--- config.mk ---
export PLATFORM = asap7
export DESIGN_NAME = cf_sequencer_flat
export DESIGN_NICKNAME = d
export VERILOG_FILES = /design/src/rtl/cf_sequencer.sv /design/src/rtl/cf_sequencer_if.sv /design/src/flat_wrapper.sv
export SDC_FILE = /design/constraint.sdc
export NUM_CORES = 1
export LEC_CHECK = 0
export ABC_AREA = 0
export BUFFER_PORTS_ARGS = -buffer_cell BUFx3_ASAP7_75t_R
export CAP_MARGIN = 5
export CORE_MARGIN = 1.2
export CORE_UTILIZATION = 35
export CORNER = BC
export DETAILED_ROUTE_END_ITERATION = 8
export MAX_ROUTING_LAYER = M5
export PLACE_DENSITY = 0.64
export SYNTH_ARGS = -nofsm -noshare
export SYNTH_HDL_FRONTEND = slang
export SYNTH_HIERARCHICAL = 1
export SYNTH_MINIMUM_KEEP_SIZE = 0
export SYNTH_SLANG_ARGS = --single-unit
--- constraint.sdc ---
# times in ps, capacitances in fF
create_clock -name clk -period 670 [get_ports clk]
set_input_delay 134 -clock clk [delete_from_list [all_inputs] [get_ports clk]]
set_output_delay 134 -clock clk [all_outputs]
set_load 0.5 [all_outputs]
--- src/rtl/cf_sequencer.sv ---
// cf_sequencer_pkg
//   Command opcode encoding shared by the sequencer and its users.
//   Conditional jumps occupy 7'h10..7'h1F; the low nibble is the x86
//   condition code (O, NO, B, AE, E, NE, BE, A, S, NS, P, NP, L, GE, LE, G).
package cf_sequencer_pkg;
    localparam logic [6:0] CMD_NOP    = 7'h00;
    localparam logic [6:0] CMD_JMPR   = 7'h01;
    localparam logic [6:0] CMD_JMPI   = 7'h02;
    localparam logic [6:0] CMD_CALLR  = 7'h03;
    localparam logic [6:0] CMD_CALLI  = 7'h04;
    localparam logic [6:0] CMD_RET    = 7'h05;
    localparam logic [6:0] CMD_LOOP   = 7'h06;
    localparam logic [6:0] CMD_LOOPE  = 7'h07;
    localparam logic [6:0] CMD_LOOPNE = 7'h08;
    localparam logic [6:0] CMD_JCXZ   = 7'h09;
    localparam logic [6:0] CMD_JO     = 7'h10;
    localparam logic [6:0] CMD_JB     = 7'h12;
    localparam logic [6:0] CMD_JE     = 7'h14;
    localparam logic [6:0] CMD_JNE    = 7'h15;
    localparam logic [6:0] CMD_JA     = 7'h17;
    localparam logic [6:0] CMD_JS     = 7'h18;
    localparam logic [6:0] CMD_JP     = 7'h1A;
    localparam logic [6:0] CMD_JL     = 7'h1C;
    localparam logic [6:0] CMD_JG     = 7'h1F;
endpackage

// cfu
//   Combinational control flow unit: picks the next EIP from the sequential
//   address (seq), a relative or absolute target and the condition inputs.
//   Ports:
//     opc          command opcode
//     seq          address of the following instruction
//     address      displacement (relative ops) or absolute target
//     cf,pf,zf,sf,of  EFLAGS condition bits
//     ecx_is_zero  ECX zero test prepared by the sequencer
//     next_eip     resulting EIP
module cfu
    import cf_sequencer_pkg::*;
(
    input  logic [6:0]  opc,
    input  logic [31:0] seq,
    input  logic [31:0] address,
    input  logic        cf,
    input  logic        pf,
    input  logic        zf,
    input  logic        sf,
    input  logic        of,
    input  logic        ecx_is_zero,
    output logic [31:0] next_eip
);
    logic [31:0] rel_target;
    logic        base_cond;
    logic        jcc_taken;

    assign rel_target = seq + address;

    // Odd condition codes are the negation of the preceding even one.
    always_comb begin
        base_cond = 1'b0;
        case (opc[3:1])
            3'd0: base_cond = of;
            3'd1: base_cond = cf;
            3'd2: base_cond = zf;
            3'd3: base_cond = cf | zf;
            3'd4: base_cond = sf;
            3'd5: base_cond = pf;
            3'd6: base_cond = sf ^ of;
            3'd7: base_cond = zf | (sf ^ of);
            default: base_cond = 1'b0;
        endcase
    end

    assign jcc_taken = base_cond ^ opc[0];

    always_comb begin
        next_eip = seq;
        case (opc)
            CMD_JMPR, CMD_CALLR:         next_eip = rel_target;
            CMD_JMPI, CMD_CALLI, CMD_RET: next_eip = address;
            CMD_LOOP:   if (!ecx_is_zero)        next_eip = rel_target;
            CMD_LOOPE:  if (!ecx_is_zero && zf)  next_eip = rel_target;
            CMD_LOOPNE: if (!ecx_is_zero && !zf) next_eip = rel_target;
            CMD_JCXZ:   if (ecx_is_zero)         next_eip = rel_target;
            default: begin
                if (opc[6:4] == 3'b001 && jcc_taken) next_eip = rel_target;
            end
        endcase
    end
endmodule

// cf_sequencer
//   Owns the architectural EIP. Accepts one decoded instruction at a time,
//   performs the CALL push / RET pop on the stack port, decrements ECX for
//   the LOOP family and commits the CFU's next EIP with a one-cycle retire.
//   Ports:
//     clk    system clock
//     rst_n  asynchronous active-low reset
//     bus    cf_sequencer_if.slave (instruction, state, stack and writebacks)
module cf_sequencer
    import cf_sequencer_pkg::*;
#(
    parameter logic [31:0] RESET_EIP = 32'h0000_0000
) (
    input  logic          clk,
    input  logic          rst_n,
    cf_sequencer_if.slave bus
);
    typedef enum logic [1:0] {IDLE, PUSH, POP, COMMIT} state_t;

    state_t      state;
    logic [6:0]  opc_p0;
    logic [3:0]  len_p0;
    logic [31:0] addr_p0;
    logic [4:0]  flags_p0;
    logic [31:0] ecx_p0;
    logic [31:0] eip_r;
    logic        instr_ready_r;
    logic        retire_r;
    logic        mem_req_r;
    logic        mem_we_r;
    logic [31:0] mem_addr_r;
    logic [31:0] mem_wdata_r;
    logic [31:0] esp_wdata_r;
    logic        ecx_we_r;
    logic [31:0] ecx_wdata_r;

    logic [31:0] seq;
    logic        ecx_is_zero;
    logic [31:0] next_eip;
    logic        unused_eflags;

    function automatic logic is_loop_op(input logic [6:0] op);
        return (op == CMD_LOOP) || (op == CMD_LOOPE) || (op == CMD_LOOPNE);
    endfunction

    assign unused_eflags = ^{bus.eflags[31:12], bus.eflags[10:8],
                             bus.eflags[5:3], bus.eflags[1]};

    assign seq = eip_r + {28'd0, len_p0};

    // LOOPcc tests the already-decremented count; JCXZ tests ECX as-is.
    assign ecx_is_zero = is_loop_op(opc_p0) ? ((ecx_p0 - 32'd1) == 32'd0)
                                            : (ecx_p0 == 32'd0);

    cfu u_cfu (
        .opc         (opc_p0),
        .seq         (seq),
        .address     (addr_p0),
        .cf          (flags_p0[0]),
        .pf          (flags_p0[1]),
        .zf          (flags_p0[2]),
        .sf          (flags_p0[3]),
        .of          (flags_p0[4]),
        .ecx_is_zero (ecx_is_zero),
        .next_eip    (next_eip)
    );

    always_ff @(posedge clk or negedge rst_n) begin
        if (!rst_n) begin
            state         <= IDLE;
            opc_p0        <= CMD_NOP;
            len_p0        <= 4'd0;
            addr_p0       <= 32'd0;
            flags_p0      <= 5'd0;
            ecx_p0        <= 32'd0;
            eip_r         <= RESET_EIP;
            instr_ready_r <= 1'b1;
            retire_r      <= 1'b0;
            mem_req_r     <= 1'b0;
            mem_we_r      <= 1'b0;
            mem_addr_r    <= 32'd0;
            mem_wdata_r   <= 32'd0;
            esp_wdata_r   <= 32'd0;
            ecx_we_r      <= 1'b0;
            ecx_wdata_r   <= 32'd0;
        end else begin
            case (state)
                // Accept: capture the instruction and pick the path
                IDLE: begin
                    if (bus.instr_valid && instr_ready_r) begin
                        opc_p0        <= bus.opc;
                        len_p0        <= bus.instr_len;
                        addr_p0       <= bus.address;
                        flags_p0      <= {bus.eflags[11], bus.eflags[7], bus.eflags[6],
                                          bus.eflags[2], bus.eflags[0]};
                        ecx_p0        <= bus.ecx;
                        instr_ready_r <= 1'b0;
                        if (bus.opc == CMD_CALLR || bus.opc == CMD_CALLI) begin
                            state       <= PUSH;
                            mem_req_r   <= 1'b1;
                            mem_we_r    <= 1'b1;
                            mem_addr_r  <= bus.esp - 32'd4;
                            mem_wdata_r <= eip_r + {28'd0, bus.instr_len};
                            esp_wdata_r <= bus.esp - 32'd4;
                        end else if (bus.opc == CMD_RET) begin
                            state       <= POP;
                            mem_req_r   <= 1'b1;
                            mem_we_r    <= 1'b0;
                            mem_addr_r  <= bus.esp;
                            esp_wdata_r <= bus.esp + 32'd4;
                        end else begin
                            state    <= COMMIT;
                            retire_r <= 1'b1;
                            if (is_loop_op(bus.opc)) begin
                                ecx_we_r    <= 1'b1;
                                ecx_wdata_r <= bus.ecx - 32'd1;
                            end
                        end
                    end
                end
                // Stack write of the return address
                PUSH: begin
                    if (bus.mem_ack) begin
                        mem_req_r <= 1'b0;
                        mem_we_r  <= 1'b0;
                        retire_r  <= 1'b1;
                        state     <= COMMIT;
                    end
                end
                // Stack read; popped word becomes the CFU target
                POP: begin
                    if (bus.mem_ack) begin
                        addr_p0   <= bus.mem_rdata;
                        mem_req_r <= 1'b0;
                        retire_r  <= 1'b1;
                        state     <= COMMIT;
                    end
                end
                // Commit the CFU result
                COMMIT: begin
                    eip_r         <= next_eip;
                    retire_r      <= 1'b0;
                    ecx_we_r      <= 1'b0;
                    instr_ready_r <= 1'b1;
                    state         <= IDLE;
                end
                default: state <= IDLE;
            endcase
        end
    end

    assign bus.instr_ready = instr_ready_r;
    assign bus.eip         = eip_r;
    assign bus.retire      = retire_r;
    assign bus.mem_req     = mem_req_r;
    assign bus.mem_we      = mem_we_r;
    assign bus.mem_addr    = mem_addr_r;
    assign bus.mem_wdata   = mem_wdata_r;
    // ESP writeback lands in the ack cycle itself, so it is decoded from the
    // live ack rather than registered.
    assign bus.esp_we      = ((state == PUSH) || (state == POP)) && bus.mem_ack;
    assign bus.esp_wdata   = esp_wdata_r;
    assign bus.ecx_we      = ecx_we_r;
    assign bus.ecx_wdata   = ecx_wdata_r;
endmodule

--- src/rtl/cf_sequencer_if.sv ---
// cf_sequencer_if
//   Bundles the instruction-offer handshake, the architectural register
//   inputs/writebacks and the stack memory port of the control-flow
//   sequencer.
//   Modports:
//     slave  - the sequencer (accepts instructions, issues stack traffic)
//     master - the surrounding core (offers instructions, answers memory)
//   Signals:
//     instr_valid/instr_ready  instruction offer handshake
//     opc, instr_len, address  decoded command, length, displacement/target
//     eflags, ecx, esp         architectural state sampled on accept
//     eip, retire              architectural EIP and commit pulse
//     mem_*                    stack memory request/response
//     esp_we/esp_wdata         ESP writeback strobe and value
//     ecx_we/ecx_wdata         ECX writeback strobe and value
interface cf_sequencer_if;
    logic        instr_valid;
    logic        instr_ready;
    logic [6:0]  opc;
    logic [3:0]  instr_len;
    logic [31:0] address;
    logic [31:0] eflags;
    logic [31:0] ecx;
    logic [31:0] esp;
    logic [31:0] eip;
    logic        retire;
    logic        mem_req;
    logic        mem_we;
    logic [31:0] mem_addr;
    logic [31:0] mem_wdata;
    logic [31:0] mem_rdata;
    logic        mem_ack;
    logic        esp_we;
    logic [31:0] esp_wdata;
    logic        ecx_we;
    logic [31:0] ecx_wdata;

    modport slave (
        input  instr_valid, opc, instr_len, address, eflags, ecx, esp,
               mem_rdata, mem_ack,
        output instr_ready, eip, retire, mem_req, mem_we, mem_addr,
               mem_wdata, esp_we, esp_wdata, ecx_we, ecx_wdata
    );

    modport master (
        output instr_valid, opc, instr_len, address, eflags, ecx, esp,
               mem_rdata, mem_ack,
        input  instr_ready, eip, retire, mem_req, mem_we, mem_addr,
               mem_wdata, esp_we, esp_wdata, ecx_we, ecx_wdata
    );
endinterface

--- src/flat_wrapper.sv ---
// flat-port wrapper written by rule: the top's interface ports become plain ports
module cf_sequencer_flat import cf_sequencer_pkg::*;
#(
    parameter logic [31:0] RESET_EIP = 32'h0000_0000
)
  (clk, rst_n, bus_instr_valid, bus_opc, bus_instr_len, bus_address, bus_eflags, bus_ecx, bus_esp, bus_mem_rdata, bus_mem_ack, bus_instr_ready, bus_eip, bus_retire, bus_mem_req, bus_mem_we, bus_mem_addr, bus_mem_wdata, bus_esp_we, bus_esp_wdata, bus_ecx_we, bus_ecx_wdata);
  cf_sequencer_if bus_i ();
  input  logic clk;
  input  logic rst_n;
  input wire logic [$bits(bus_i.instr_valid)-1:0] bus_instr_valid;
  input wire logic [$bits(bus_i.opc)-1:0] bus_opc;
  input wire logic [$bits(bus_i.instr_len)-1:0] bus_instr_len;
  input wire logic [$bits(bus_i.address)-1:0] bus_address;
  input wire logic [$bits(bus_i.eflags)-1:0] bus_eflags;
  input wire logic [$bits(bus_i.ecx)-1:0] bus_ecx;
  input wire logic [$bits(bus_i.esp)-1:0] bus_esp;
  input wire logic [$bits(bus_i.mem_rdata)-1:0] bus_mem_rdata;
  input wire logic [$bits(bus_i.mem_ack)-1:0] bus_mem_ack;
  output wire logic [$bits(bus_i.instr_ready)-1:0] bus_instr_ready;
  output wire logic [$bits(bus_i.eip)-1:0] bus_eip;
  output wire logic [$bits(bus_i.retire)-1:0] bus_retire;
  output wire logic [$bits(bus_i.mem_req)-1:0] bus_mem_req;
  output wire logic [$bits(bus_i.mem_we)-1:0] bus_mem_we;
  output wire logic [$bits(bus_i.mem_addr)-1:0] bus_mem_addr;
  output wire logic [$bits(bus_i.mem_wdata)-1:0] bus_mem_wdata;
  output wire logic [$bits(bus_i.esp_we)-1:0] bus_esp_we;
  output wire logic [$bits(bus_i.esp_wdata)-1:0] bus_esp_wdata;
  output wire logic [$bits(bus_i.ecx_we)-1:0] bus_ecx_we;
  output wire logic [$bits(bus_i.ecx_wdata)-1:0] bus_ecx_wdata;
  assign bus_i.instr_valid = bus_instr_valid;
  assign bus_i.opc = bus_opc;
  assign bus_i.instr_len = bus_instr_len;
  assign bus_i.address = bus_address;
  assign bus_i.eflags = bus_eflags;
  assign bus_i.ecx = bus_ecx;
  assign bus_i.esp = bus_esp;
  assign bus_i.mem_rdata = bus_mem_rdata;
  assign bus_i.mem_ack = bus_mem_ack;
  assign bus_instr_ready = bus_i.instr_ready;
  assign bus_eip = bus_i.eip;
  assign bus_retire = bus_i.retire;
  assign bus_mem_req = bus_i.mem_req;
  assign bus_mem_we = bus_i.mem_we;
  assign bus_mem_addr = bus_i.mem_addr;
  assign bus_mem_wdata = bus_i.mem_wdata;
  assign bus_esp_we = bus_i.esp_we;
  assign bus_esp_wdata = bus_i.esp_wdata;
  assign bus_ecx_we = bus_i.ecx_we;
  assign bus_ecx_wdata = bus_i.ecx_wdata;
  cf_sequencer #(.RESET_EIP(RESET_EIP)) u_core (.clk(clk), .rst_n(rst_n), .bus(bus_i));
endmodule
After elaboration in Yosys (flattened, before gate mapping)
Cells that the tools add are included.
{"block": "totals", "regBits": 247, "out_inout_bits": 166}
{"block": "op_classes", "n_addsub": 7, "eq_ne": 34, "n_mux": 41, "n_bitwise": 6, "n_reduce_logical": 36}
{"operator": "2-to-1 mux 32 bit", "count": 11}
{"operator": "case mux 32 bit (6 select lines)", "count": 1}
{"operator": "adder 32 x 4 -> 32 bit", "count": 2}
{"operator": "zero test 32 bit", "count": 2}
{"operator": "case mux 32 bit (2 select lines)", "count": 1}
{"operator": "subtractor 32 x 1 -> 32 bit, second input constant", "count": 2}
{"operator": "== test 7 x 3 -> 1 bit, second input constant", "count": 8}
{"operator": "adder 32 x 3 -> 32 bit, second input constant", "count": 1}
{"operator": "adder 32 bit", "count": 1}
{"operator": "subtractor 32 x 3 -> 32 bit, second input constant", "count": 1}
{"operator": "== test 7 x 2 -> 1 bit, second input constant", "count": 3}
{"operator": "== test 7 x 4 -> 1 bit, second input constant", "count": 3}
{"operator": "2-to-1 mux 1 bit", "count": 18}
{"operator": "== test 3 bit, second input constant", "count": 4}
{"operator": "AND reduction 4 bit", "count": 3}
{"operator": "AND reduction 5 bit", "count": 2}
{"operator": "nonzero test 2 bit", "count": 5}
{"operator": "AND reduction 3 bit", "count": 3}
{"operator": "inequality test 2 bit, second input constant", "count": 4}
{"operator": "case mux 1 bit (2 select lines)", "count": 4}
{"operator": "case mux 1 bit (8 select lines)", "count": 1}
{"operator": "== test 7 x 1 -> 1 bit, second input constant", "count": 1}
{"operator": "== test 3 x 1 -> 1 bit, second input constant", "count": 2}
{"operator": "== test 3 x 2 -> 1 bit, second input constant", "count": 2}
{"operator": "18 further kinds", "count": 39}

Longest topological paths before layout
Gate-level depths: netlist of run 1.
{"block": "depth", "depth_word": 8, "ltp_mapped": 21, "ltp_nobuf": 19}

Hierarchy
The synthesis of run 1 kept the hierarchy.
{"mod": "cf_sequencer", "instances": 1, "cells_per_inst": 1652, "area_per_inst_um2": 221.878}
{"mod": "cfu", "instances": 1, "cells_per_inst": 424, "area_per_inst_um2": 47.706}

Least setup slack after synthesis of run 1
OpenSTA, ideal clock, no wires.
{"block": "synth_path", "kind": "register -> register", "startpoint": "register u_core.eip_r[0] (netlist: u_core/bus.eip[0])", "endpoint": "register u_core.eip_r[27] (netlist: u_core/bus.eip[27])", "setup_time_ps": 5.4, "t_arrival_ps": 479.2, "required_ps": 664.6, "setup_slack_ps": 185.4, "stages_incl_launch_ff": 21, "path_cell_list": "DFFASRHQNx1 > BUFx2 > NOR2x1 > FAx1 > MAJx2 > AOI211x1 > NAND2x1 > OR3x1 > OR2x2 > XNOR2x2 > XOR2x2 > AND2x2 > AND4x1 > AO221x1 > AO31x2 > AO21x1 > XNOR2x2 > AND3x1 > OR4x1 > AND2x2 > AO21x1"}
{"block": "synth_via", "elab_chain_len": 4, "elab_cells_between_ends": 8}
{"element": "from (decl)", "line": "cf_sequencer.sv:116", "rtl": "logic [31:0] eip_r;"}
{"element": "from (signal assigned)", "line": "cf_sequencer.sv:231", "rtl": "eip_r <= next_eip;"}
{"element": "adder 32 x 4 -> 32 bit (*)", "line": "cf_sequencer.sv:139", "rtl": "assign seq = eip_r + {28'd0, len_p0};"}
{"element": "net u_core.seq[16]", "line": "cf_sequencer.sv:127", "rtl": "logic [31:0] seq;"}
{"element": "adder 32 bit (*)", "line": "cf_sequencer.sv:55", "rtl": "assign rel_target = seq + address;"}
{"element": "2-to-1 mux 32 bit (on tied branches)"}
{"element": "case mux 32 bit (6 select lines) (*)", "line": "cf_sequencer.sv:77", "rtl": "case (opc)"}
{"element": "net u_core.next_eip[27]", "line": "cf_sequencer.sv:129", "rtl": "logic [31:0] next_eip;"}
Mark *: on every way through the listed nets, which the timed path passes. The rest lies on a longest branch.
A chain may end at the register's enable or synchronous reset.

Final worst setup path of run 1
{"block": "layout_path", "startpoint": "register u_core.eip_r[0] (netlist: u_core/bus.eip[0])", "endpoint": "register u_core.eip_r[28] (netlist: u_core/bus.eip[28])"}
The elaborated chain is that of the path after synthesis.

==> reports/qor.txt, run 1 <==
Run status - finished, final reports clean
Pleak - 189 nW
IO buf count - 313
Antenna Nets Post-Route - 0
Worst-Margin Slew - 225 ps
Commonest non-fill, non-tap cell in the layout - BUFx3
Gp weighted congestion - 0.650
First-pass GRT wire length - 10.7 mm
Fmax - 1840 MHz
Pint - 2.05 mW
DRT Pass-1 Iters - 4
Max Cap Violations - 0
Seq. cell area - 92.9 sq um
Worst setup path category - flop to flop
Sw Ratio - 40.0%
Initial core utilization - 35.3%
Yosys warns - 34
Post-CTS Hold Fix Bufs - 0
Largest net degree at the start of global routing - 72
Crit start category - flop
Total Wirelength - 7.13 mm
Hold/Removal Path Class - flop to flop
CP Capture Type - flop
Synthesis-stage register bit count - 245
Setup Buffers After CTS - 0
Clock sinks - 245
Die X - 30.2 microns
Synthesized area - 270 sq um
N_diodes - 0
Fill count - 3753
Detailed placement HPWL - 5.55 mm
Final Slew Violations - 0
Sequential share of the synthesized area - 34.5%
Core area - 763 sq um
DRT M2 WL - 2.73 mm
Final nets - 2710
Std-Cell Rows - 102
Total Die Area - 909 sq um
Initial drt markers - 567
Max FO, Critical Path - 10
Share of cells above drive strength 1 - 34.3%
Area added between synthesis and finish - 16.1%
CTS-repair resized insts - 0
Final worst-path cycle share - 81.1%
VDD IR-drop max - 4.34 mV
Commonest non-fill, non-tap cells in the layout - 321 x BUFx3, 270 x INVx1, 245 x DFFASRHQNx1, 245 x TIEHIx1, 239 x AO21x1
Clk_skew - 6.76 ps
Worst path required time - 729 ps
Vias/cell - 7.48
Post-synthesis share of cell area spent on xor and xnor gates - 8.43%
Multi-input logic area - 155 sq um
Skew-Pair Late Insertion Delay - 69 ps
CTS max path bufs - 3
RSZ-0062 raised after global routing - no
Post-synth top flop - DFFASRHQNx1
Crit path arrival time - 602 ps
Post-layout worst setup margin - 127 ps
CTS tree - done
Total track usage - 11.9%
Vias in the first global route - 19.3k
Adder-cell share of the synthesized area - 1.84%
M4 WL - 680 microns
Compound-gate portion of the synthesized area - 22.8%
Power Dens Cells - 10900 nW/um^2
Mapped Avg Cell Area - 0.130 sq um
Slew HR - 29.8%
Netlist cell types - 49
Hold Vio Cnt, Final - 0
Min cycle time layout - 543 ps
Post-Synthesis Cells - 2076
Die Y - 30.2 microns
Post-synthesis simple-gate area fraction - 24.4%
Clock Root Buffer - BUFx8
CTS Buf Count - 16
Final setup TNS - 0 ps
Ys async rst share - 100%
H-tree levels - 1
Global route overflow - 0
Post-place setup slack - 139 ps
DR vias - 20.9k
Largest family of logic cells by synthesized area - simple AND/OR/NAND/NOR gates
Clock transition at path regs - 13 ps
M3 Wirelength - 3.39 mm
Combinational power share - 59.2%
Post-route DRC - 0
Net Sw Power - 1.37 mW
Hold WS - 39.7 ps
Top Ports - 341
Routed WL per cell - 2.55 microns
Reg power frac - 26.8%
Clock share of power - 14.1%
Final setup fails - 0
-- per-layer routing --
| layer | vias to the layer above | global-route usage [%] | share of wire, % |
|---|---|---|---|
| M1 | 7739 | - | - |
| M2 | 11700 | 21.1 | 38 |
| M3 | 1275 | 18.3 | 48 |
| M4 | 203 | 2.67 | 9.5 |
| M5 | 0 | 2.55 | 4.7 |
| M6 | 0 | - | 0 |
| M7 | - | - | 0 |
-- flip-flops by register name (all words and copies together) (netlist names), 2 cells and up --
register              count
u_core/bus.esp_wdata     30
u_core/bus.mem_wdata     32
u_core/state              2
u_core/bus.eip           32
u_core/flags_p0           5
u_core/bus.ecx_wdata     32
u_core/len_p0             4
u_core/addr_p0           32
u_core/bus.mem_addr      32
u_core/ecx_p0            32
u_core/opc_p0             7
-- critical path, stage by stage, from the launching register on --
cell	delay (ps)
DFFASRHQNx1	59
NOR2x1	16
FAx1	31
MAJx2	26
AOI211x1	35
NAND2x1	50
NOR2x1	24
AOI21x1	28
XOR2x2	35
AO221x1	30
AO21x1	19
OA211x2	29
OA22x2	26
AO221x1	28
XOR2x1	22
AND3x1	16
OR3x2	23
AND2x2	15
AO21x1	17
-- Yosys cell counts, drive strengths merged, types with 66 or more instances --
cell / count / area share [%]
INV: 270 / 4.4
DFFASRHQN: 245 / 34
AO21: 240 / 7.8
AND2: 161 / 5.2
BUF: 132 / 3.7
AND3: 122 / 4.0
NOR2: 122 / 4.0
NAND2: 78 / 2.5
OR3: 78 / 2.6
XNOR2: 75 / 4.5
OA21: 66 / 2.5
XOR2: 66 / 3.9
-- logic make-up after synthesis --
logic type                 Yosys count
and+or+nand+nor                    716
adders and majority gates           35
other                                1
xor gates and xnor gates           141
buffers and inverters              402
DFF                                245
AOI/OAI and AO/OA                  536
-- final cells by class --
class / instances / share of cell area (%)
clock buffer: 22 / 1.93
inverter: 270 / 3.77
clock inverter: 6 / 0.256
multi-input combinational: 1428 / 49.5
sequential: 245 / 29.7
tie: 245 / 3.42
timing repair buffer: 324 / 9.10
tap: 256 / 2.38
-- path summary, 6_finish.rpt --
path | from | to | slack [ps] | cells past startpoint
worst max-delay path | u_core/bus.eip[0] | u_core/bus.eip[28] | 127 | 18
min in group asynchronous | rst_n | u_core/bus.mem_wdata[11] | 67 | 1
max in group asynchronous | rst_n | u_core/bus.ecx_wdata[30] | 443 | 2
worst max register to register | u_core/bus.eip[0] | u_core/bus.eip[28] | 127 | 18
worst min-delay path | u_core/bus.mem_wdata[11] | u_core/bus.mem_wdata[11] | 40 | 1
worst min register to register | u_core/bus.mem_wdata[11] | u_core/bus.mem_wdata[11] | 40 | 1
-- stage by stage --
step / instances / util, % / power (mW) / instance area (sq um)
final: 2796 / 41.0 / 3.41 / 313
after global routing: 2796 / 41.0 / 3.54 / 313
after CTS: 2796 / 41.0 / 3.42 / 313
after detailed placement: 2768 / 40.1 / 2.94 / 306
after global placement: 2768 / 40.1 / 2.92 / 306
after floorplan: 2320 / - / 2.61 / 280
-- power by group through the flow --
stage | Clock, mW | Sequential [mW] | Combinational, mW
after floorplan | 0 | 0.859 | 1.75
after global placement | 0 | 0.922 | 2.00
after detailed placement | 0 | 0.924 | 2.01
after CTS | 0.486 | 0.913 | 2.02
after global routing | 0.504 | 0.924 | 2.11
final | 0.480 | 0.913 | 2.02
No activity file was read; power rests on OpenSTA's default activity.
==> run 2, diff against run 1 <==
--- a/config.mk
+++ b/config.mk
@@ -5,7 +5,7 @@
 export SDC_FILE = /design/constraint.sdc
 export NUM_CORES = 1
 export LEC_CHECK = 0
-export ABC_AREA = 0
+export ABC_AREA = 1
 export BUFFER_PORTS_ARGS = -buffer_cell BUFx3_ASAP7_75t_R
 export CAP_MARGIN = 5
 export CORE_MARGIN = 1.2
@@ -13,7 +13,7 @@
 export CORNER = BC
 export DETAILED_ROUTE_END_ITERATION = 8
 export MAX_ROUTING_LAYER = M5
-export PLACE_DENSITY = 0.64
+export PLACE_DENSITY = 0.66
 export SYNTH_ARGS = -nofsm -noshare
 export SYNTH_HDL_FRONTEND = slang
 export SYNTH_HIERARCHICAL = 1
==> constraint.sdc (replaced) <==
# times in ps, capacitances in fF
create_clock -name clk -period 490 [get_ports clk]
set_input_delay 98 -clock clk [delete_from_list [all_inputs] [get_ports clk]]
set_output_delay 98 -clock clk [all_outputs]
set_load 0.5 [all_outputs]
==> reports/qor.txt, run 2 <==
Run status - finished, final reports clean (unchanged)
Initial core utilization - 35.5% (was 35.3%)
Netlist cell types - 44 (was 49)
Largest stage delay, worst path - 50 ps (was 59 ps)
Synthesis-stage register bit count - 245 (unchanged)
Multi-input logic area - 185 sq um (was 155 sq um)
Area share of the largest cell type after synthesis - 30.4% (was 34.5%)
Layout Cells excl Fill - 3331 (was 2796)
Largest net degree at the start of global routing - 106 (was 72)
Post-synth top flop - DFFASRHQNx1 (unchanged)
Min cycle time layout - 465 ps (was 543 ps)
Total track usage - 11.6% (was 11.9%)
Power Dens Cells - 15100 nW/um^2 (was 10900 nW/um^2)
Seq. cell area - 92.9 sq um (unchanged)
Final Slew Violations - 0 (unchanged)
Final setup TNS - 0 ps (unchanged)
Worst-Margin Slew - 257 ps (was 225 ps)
Synthesized area - 305 sq um (was 270 sq um)
Final nets - 3230 (was 2710)
Top post-synthesis cells by area - DFFASRHQNx1 30%, NOR2x1 9.9%, AO21x1 8.6% (was DFFASRHQNx1 34%, AO21x1 7.8%, AND2x2 5.2%)
Clk_skew - 10.9 ps (was 6.76 ps)
Fmax - 2150 MHz (was 1840 MHz)
Std-Cell Rows - 108 (was 102)
Clock transition at path regs - 14 ps (was 13 ps)
Fill count - 4503 (was 3753)
Core area - 860 sq um (was 763 sq um)
Ys async rst share - 100% (unchanged)
Initial drt markers - 435 (was 567)
Skew-Pair Late Insertion Delay - 73 ps (was 69 ps)
Max FO, Critical Path - 7 (was 10)
IO buf count - 313 (unchanged)
Reg2reg setup slack - 25 ps (was 127 ps)
Layout Utilization - 40.9% (was 41.0%)
Routed WL per cell - 2.33 microns (was 2.55 microns)
Crit-path slowest cell - DFFASRHQNx1 (unchanged)
Total Wirelength - 7.76 mm (was 7.13 mm)
VDD IR-drop max - 5.50 mV (was 4.34 mV)
Hold Vio Cnt, Final - 0 (unchanged)
Area added between synthesis and finish - 15.0% (was 16.1%)
Yosys warns - 34 (unchanged)
Post-Synthesis Cells - 2567 (was 2076)
First-pass GRT wire length - 11.8 mm (was 10.7 mm)
R2R Path Start - u_core/len_p0[0] (was u_core/bus.eip[0])
CP Capture Type - flop (unchanged)
Post-Place Cells - 3302 (was 2768)
Worst setup endpoint - u_core/bus.eip[31] (was u_core/bus.eip[28])
Crit path arrival time - 515 ps (was 602 ps)
Worst path required time - 540 ps (was 729 ps)
Hold/Removal Path Class - primary input to asynchronous set/reset pin (was flop to flop)
Synth area leader - DFFASRHQNx1 (unchanged)
Die Y - 31.9 microns (was 30.2 microns)
Crit start category - flop (unchanged)
Tot Pwr - 5.32 mW (was 3.41 mW)
Clock Root Buffer - BUFx8 (unchanged)
M3 Wirelength - 3.93 mm (was 3.39 mm)
Commonest non-fill, non-tap cell in the layout - INVx1 (was BUFx3)
Synth cell count leaders - 399 x INVx1, 347 x NOR2x1, 302 x AO21x1 (was 270 x INVx1, 245 x DFFASRHQNx1, 240 x AO21x1)
M4 WL - 618 microns (was 680 microns)
CTS Buf Count - 17 (was 16)
Post-route DRC - 0 (unchanged)
Worst r2r path cells - 23 (was 18)
Max Cap Violations - 0 (unchanged)
Antenna Nets Post-Route - 0 (unchanged)
Detailed placement HPWL - 6.24 mm (was 5.55 mm)
Total Die Area - 1020 sq um (was 909 sq um)
DRT Pass-1 Iters - 5 (was 4)
Final worst-path cycle share - 94.8% (was 81.1%)
Top Ports - 341 (unchanged)
Vias in the first global route - 20.8k (was 19.3k)
Clock sinks - 245 (unchanged)
Gp weighted congestion - 0.645 (was 0.650)
Mapped Avg Cell Area - 0.119 sq um (was 0.130 sq um)
Worst R2R End - u_core/bus.eip[31] (was u_core/bus.eip[28])
Slew HR - 19.7% (was 29.8%)
Commonest non-fill, non-tap cells in the layout - 399 x INVx1, 345 x NOR2x1, 334 x BUFx3, 301 x AO21x1, 261 x NAND2x1 (was 321 x BUFx3, 270 x INVx1, 245 x DFFASRHQNx1, 245 x TIEHIx1, 239 x AO21x1)
CP Launch Point - u_core/len_p0[0] (was u_core/bus.eip[0])
CTS tree - done (unchanged)
H-tree levels - 1 (unchanged)
Final setup fails - 0 (unchanged)
Share of cells above drive strength 1 - 24.7% (was 34.3%)
Sequential share of the synthesized area - 30.4% (was 34.5%)
Hold WS - 34.5 ps (was 39.7 ps)
N_diodes - 0 (unchanged)
Die X - 31.9 microns (was 30.2 microns)
Pleak - 207 nW (was 189 nW)
DR vias - 22.9k (was 20.9k)
Global route overflow - 0 (unchanged)
Cell mode on critical path - NOR2x1
CTS max path bufs - 3 (unchanged)
Count leader, synth - INVx1 (unchanged)
RSZ-0062 raised after global routing - no (unchanged)
Worst setup path category - flop to flop (unchanged)
DRT M2 WL - 2.96 mm (was 2.73 mm)
Vias/cell - 6.87 (was 7.48)
Crit-path cells - NOR2x1 -> FAx1 -> INVx1 -> AO22x1 -> OA22x2 -> NAND2x1 -> NOR2x2 -> NAND2x2 -> NOR2x1 -> XOR2x2 -> XOR2x2 -> INVx1 -> NOR2x1 -> NAND2x1 -> INVx1 -> AND2x2 -> INVx1 -> OAI21x1 -> NOR2x1 -> NOR2x1 -> OAI21x1 -> NAND2x2 -> AO21x1 (was NOR2x1 -> FAx1 -> MAJx2 -> AOI211x1 -> NAND2x1 -> NOR2x1 -> AOI21x1 -> XOR2x2 -> AO221x1 -> AO21x1 -> OA211x2 -> OA22x2 -> AO221x1 -> XOR2x1 -> AND3x1 -> OR3x2 -> AND2x2 -> AO21x1)
## run 2: cell families (layout without fill, tap and decap cells)
kind of cell	count (synthesis)	count (layout)	share of synthesized area, %
buf+inv	531	780	9.15
fa+ha+maj	6	6	0.377
compound gates	670	670	22.8
xor+xnor	116	116	6.10
flops	245	245	30.4
other cells	1	245	0.0143
simple gates	998	998	31.1
## run 2: timing repair
item | in CTS | in global routing
endpoints found under the setup margin | 0 | 1
gates resized for setup | 0 | 1
setup buffers | 0 | 0
hold buffers | 0 | 0
## run 2: cell type report
type	instances	share of cell area, %
Clock buffer	22	1.66
Timing Repair Buffer	339	8.51
Sequential cell	245	26.4
Multi-Input combinational cell	1790	52.6
Inverter	412	5.24
Tap cell	271	2.25
Clock inverter	7	0.253
Tie cell	245	3.05
## run 2: worst max-delay path, delay by kind of cell (launching register included)
kind	cells	cell delay, ps
AO/OA/AOI/OAI	5	86
adder cells (fa/ha/maj)	1	27
buffers and inverters	4	41
flip-flops	1	50
XOR/XNOR	2	63
AND/OR/NAND/NOR	11	174
## run 2: report_power, final
part	switching (mW)	total [mW]	internal, mW	leakage (nW)
logic	1.85	3.32	1.47	173
registers	0.266	1.35	1.08	28.1
clock network	0.305	0.649	0.344	6.33
## run 2: routing by layer
metal | GRT usage, % | vias up | share of wire (%)
M7 | - | - | 0
M6 | - | 0 | 0
M5 | 1.79 | 0 | 3.2
M4 | 2.38 | 217 | 8.0
M3 | 19.0 | 1104 | 51
M2 | 20.0 | 12700 | 38
M1 | - | 8884 | -
## run 2: worst min path at each step
stage / from / to / slack (ps) / cells past startpoint
after global placement: u_core/bus.ecx_wdata[12] / u_core/bus.ecx_wdata[12] / 38 / 1
final: rst_n / u_core/bus.mem_wdata[21] / 35 / 1
after floorplan: u_core/bus.esp_wdata[24] / u_core/bus.esp_wdata[24] / 37 / 1
after detailed placement: u_core/bus.ecx_wdata[12] / u_core/bus.ecx_wdata[12] / 38 / 1
after CTS: bus_ecx[16] / u_core/ecx_p0[16] / 30 / 2
after global routing: rst_n / u_core/bus.mem_wdata[21] / 30 / 1
## run 2: per-stage QoR
| step | worst slack, ps | area [sq um] |
|---|---|---|
| after floorplan | 50.5 | 316 |
| after global placement | 27.3 | 345 |
| after detailed placement | 24.1 | 345 |
| after CTS | 18.1 | 351 |
| after global routing | 0.924 | 351 |
| final | 25.3 | 351 |
==> run 3, diff against run 2 <==
--- a/config.mk
+++ b/config.mk
@@ -8,14 +8,18 @@
 export ABC_AREA = 1
 export BUFFER_PORTS_ARGS = -buffer_cell BUFx3_ASAP7_75t_R
 export CAP_MARGIN = 5
+export CELL_PAD_IN_SITES_DETAIL_PLACEMENT = 0
+export CELL_PAD_IN_SITES_GLOBAL_PLACEMENT = 1
 export CORE_MARGIN = 1.2
 export CORE_UTILIZATION = 35
 export CORNER = BC
+export CTS_CLUSTER_DIAMETER = 50
 export DETAILED_ROUTE_END_ITERATION = 8
 export MAX_ROUTING_LAYER = M5
-export PLACE_DENSITY = 0.66
+export PLACE_DENSITY = 0.78
 export SYNTH_ARGS = -nofsm -noshare
 export SYNTH_HDL_FRONTEND = slang
 export SYNTH_HIERARCHICAL = 1
 export SYNTH_MINIMUM_KEEP_SIZE = 0
 export SYNTH_SLANG_ARGS = --single-unit
+export TNS_END_PERCENT = 1
==> reports/qor.txt, run 3 (synthesis results as in run 2) <==
Run status - finished, final reports clean (unchanged)
Commonest non-fill, non-tap cell in the layout - INVx1 (unchanged)
Clock transition at path regs - 20 ps (was 14 ps)
Largest stage delay, worst path - 50 ps (about the same)
Worst setup path category - flop to flop (unchanged)
Crit start category - flop (unchanged)
DR vias - 22.7k (was 22.9k)
M3 track demand over resource - 19.3% (was 19.0%)
Skew-Pair Late Insertion Delay - 72 ps (was 73 ps)
Pint - 2.90 mW (was 2.89 mW)
RSZ-0062 raised after global routing - no (unchanged)
Initial core utilization - 35.5% (unchanged)
GRT Max-Usage Layer - M2 (unchanged)
Hold/Removal Path Class - flop to flop (was primary input to asynchronous set/reset pin)
CTS max path bufs - 3 (unchanged)
Hold Vio Cnt, Final - 0 (unchanged)
Vias in the first global route - 20.5k (was 20.8k)
CTS Buf Count - 17 (unchanged)
Die Y - 31.9 microns (unchanged)
Pleak - 208 nW (was 207 nW)
First-pass GRT wire length - 11.8 mm (about the same)
CP Capture Type - flop (unchanged)
N_diodes - 0 (unchanged)
CTS-repair resized insts - 0 (unchanged)
Fmax - 2120 MHz (was 2150 MHz)
Die X - 31.9 microns (unchanged)
Reg power frac - 25.0% (was 25.3%)
Crit-path cells - NOR2x1 -> FAx1 -> INVx1 -> AO22x1 -> OA22x2 -> NAND2x1 -> NOR2x2 -> NAND2x1 -> BUFx3 -> OA21x2 -> NOR2x1 -> XOR2x2 -> NAND2x1 -> NOR2x1 -> INVx1 -> OAI21x1 -> NOR2x1 -> NOR2x1 -> NOR2x1 -> NOR2x1 -> OAI21x1 -> NAND2x2 -> AO21x1 (was NOR2x1 -> FAx1 -> INVx1 -> AO22x1 -> OA22x2 -> NAND2x1 -> NOR2x2 -> NAND2x2 -> NOR2x1 -> XOR2x2 -> XOR2x2 -> INVx1 -> NOR2x1 -> NAND2x1 -> INVx1 -> AND2x2 -> INVx1 -> OAI21x1 -> NOR2x1 -> NOR2x1 -> OAI21x1 -> NAND2x2 -> AO21x1)
Post-layout worst setup margin - 18.1 ps (was 25.3 ps)
Worst-Margin Slew - 214 ps (was 257 ps)
Final setup fails - 0 (unchanged)
Net Sw Power - 2.44 mW (was 2.42 mW)
Sw Ratio - 45.7% (was 45.6%)
M2 Track Usage GR - 20.2% (was 20.0%)
Core area - 860 sq um (unchanged)
Clock sinks - 245 (unchanged)
Post-place setup slack - 26.5 ps (was 24.1 ps)
Gp weighted congestion - 0.657 (was 0.645)
Clock share of power - 12.4% (was 12.2%)
Cell mode on critical path - NOR2x1 (unchanged)
Total track usage - 11.7% (was 11.6%)
Combinational power share - 62.5% (about the same)
IO buf count - 313 (unchanged)
Final Slew Violations - 0 (unchanged)
Crit path arrival time - 522 ps (was 515 ps)
Slew HR - 33.0% (was 19.7%)
Std-Cell Rows - 108 (unchanged)
Share of cells above drive strength 1 - 24.8% (was 24.7%)
Post-CTS Hold Fix Bufs - 0 (unchanged)
DRT Pass-1 Iters - 4 (was 5)
Top Ports - 341 (unchanged)
Commonest non-fill, non-tap cells in the layout - 399 x INVx1, 345 x NOR2x1, 338 x BUFx3, 301 x AO21x1, 262 x NAND2x1 (was 399 x INVx1, 345 x NOR2x1, 334 x BUFx3, 301 x AO21x1, 261 x NAND2x1)
CTS tree - done (unchanged)
Max FO, Critical Path - 7 (unchanged)
Setup Buffers After CTS - 0 (unchanged)
Total Wirelength - 7.85 mm (was 7.76 mm)
Largest net degree at the start of global routing - 95 (was 106)
Max Cap Violations - 0 (unchanged)
Crit-path slowest cell - DFFASRHQNx1 (unchanged)
Tot Pwr - 5.34 mW (was 5.32 mW)
Initial drt markers - 398 (was 435)
Worst path required time - 540 ps (about the same)
Clock Root Buffer - BUFx8 (unchanged)
Min cycle time layout - 472 ps (was 465 ps)
Global route overflow - 0 (unchanged)
M4 Use GR - 2.30% (was 2.38%)
Final worst-path cycle share - 96.3% (was 94.8%)
Final setup TNS - 0 ps (unchanged)
Clk_skew - 9.23 ps (was 10.9 ps)
Total Die Area - 1020 sq um (unchanged)
Final nets - 3234 (was 3230)
H-tree levels - 1 (unchanged)
Area added between synthesis and finish - 15.5% (was 15.0%)
Power Dens Cells - 15100 nW/um^2 (about the same)
Vias/cell - 6.81 (was 6.87)
Antenna Nets Post-Route - 0 (unchanged)
VDD IR-drop max - 6.21 mV (was 5.50 mV)
Post-route DRC - 0 (unchanged)
Detailed placement HPWL - 6.32 mm (was 6.24 mm)
Routed WL per cell - 2.35 microns (was 2.33 microns)
-- run 3: changes by cell type in the layout (fill, tap and decap cells not counted), sizes merged --
cell	previous run	this run
CKINVDC	1	4
BUF	361	364
INV	418	417
-- run 3: per-stage QoR --
step / hold WS [ps] / cell area, sq um / cells / utilization (%)
6_report: 38.3 / 353 / 3336 / 41.0
5_1_grt: 34.3 / 353 / 3336 / 41.0
4_1_cts: 30.0 / 353 / 3336 / 41.0
3_5_place_dp: 38.0 / 345 / 3306 / 40.1
3_3_place_gp: 38.0 / 345 / 3306 / 40.1
2_1_floorplan: 36.9 / 316 / 2811 / -
-- run 3: final cells by class --
| type | instances | area [sq um] |
|---|---|---|
| clock buffers | 21 | 5.79 |
| flip-flops and latches | 245 | 92.9 |
| multi-input cells | 1790 | 185 |
| fillers | 4522 | 507 |
| inverters | 412 | 18.4 |
| repair buffers | 343 | 30.3 |
| tie cells | 245 | 10.7 |
| clock inverters | 9 | 1.82 |
| well taps | 271 | 7.90 |
-- run 3: layer usage --
layer / vias up / share of wire [%] / wire length (microns)
M1: 8892 / - / -
M3: 1053 / 51 / 4000
M4: 224 / 7.2 / 567
M2: 12600 / 39 / 3030
M6: 0 / 0 / 0
M7: - / 0 / 0
M5: 0 / 3.2 / 253
-- run 3: critical path, delay by kind of cell, from the launching register on --
family,cells,cell delay (ps)
buffers and inverters,3,43
AND/OR/NAND/NOR,12,185
AO/OA/AOI/OAI,6,104
adder cells (fa/ha/maj),1,28
flip-flops,1,50
XOR/XNOR,1,37
-- run 3: final timing paths --
kind                       cells past startpoint  slack, ps                     from                  endpoint
setup / recovery                              23         18         u_core/len_p0[0]        u_core/bus.eip[31]
hold / removal                                 1         38  u_core/bus.mem_addr[23]   u_core/bus.mem_addr[23]
setup reg to reg                              23         18         u_core/len_p0[0]        u_core/bus.eip[31]
hold reg to reg                                1         38  u_core/bus.mem_addr[23]   u_core/bus.mem_addr[23]
max in group asynchronous                      2        349                    rst_n    u_core/bus.instr_ready
min in group asynchronous                      1         41                    rst_n  u_core/bus.mem_wdata[17]
-- run 3: power groups by stage --
stage          Combinational (mW)  Clock [mW]  Sequential [mW]
2_1_floorplan                2.81           0             1.31
3_3_place_gp                 3.35           0             1.35
3_5_place_dp                 3.36           0             1.35
4_1_cts                      3.37       0.680             1.34
5_1_grt                      3.51       0.702             1.36
6_report                     3.34       0.665             1.34
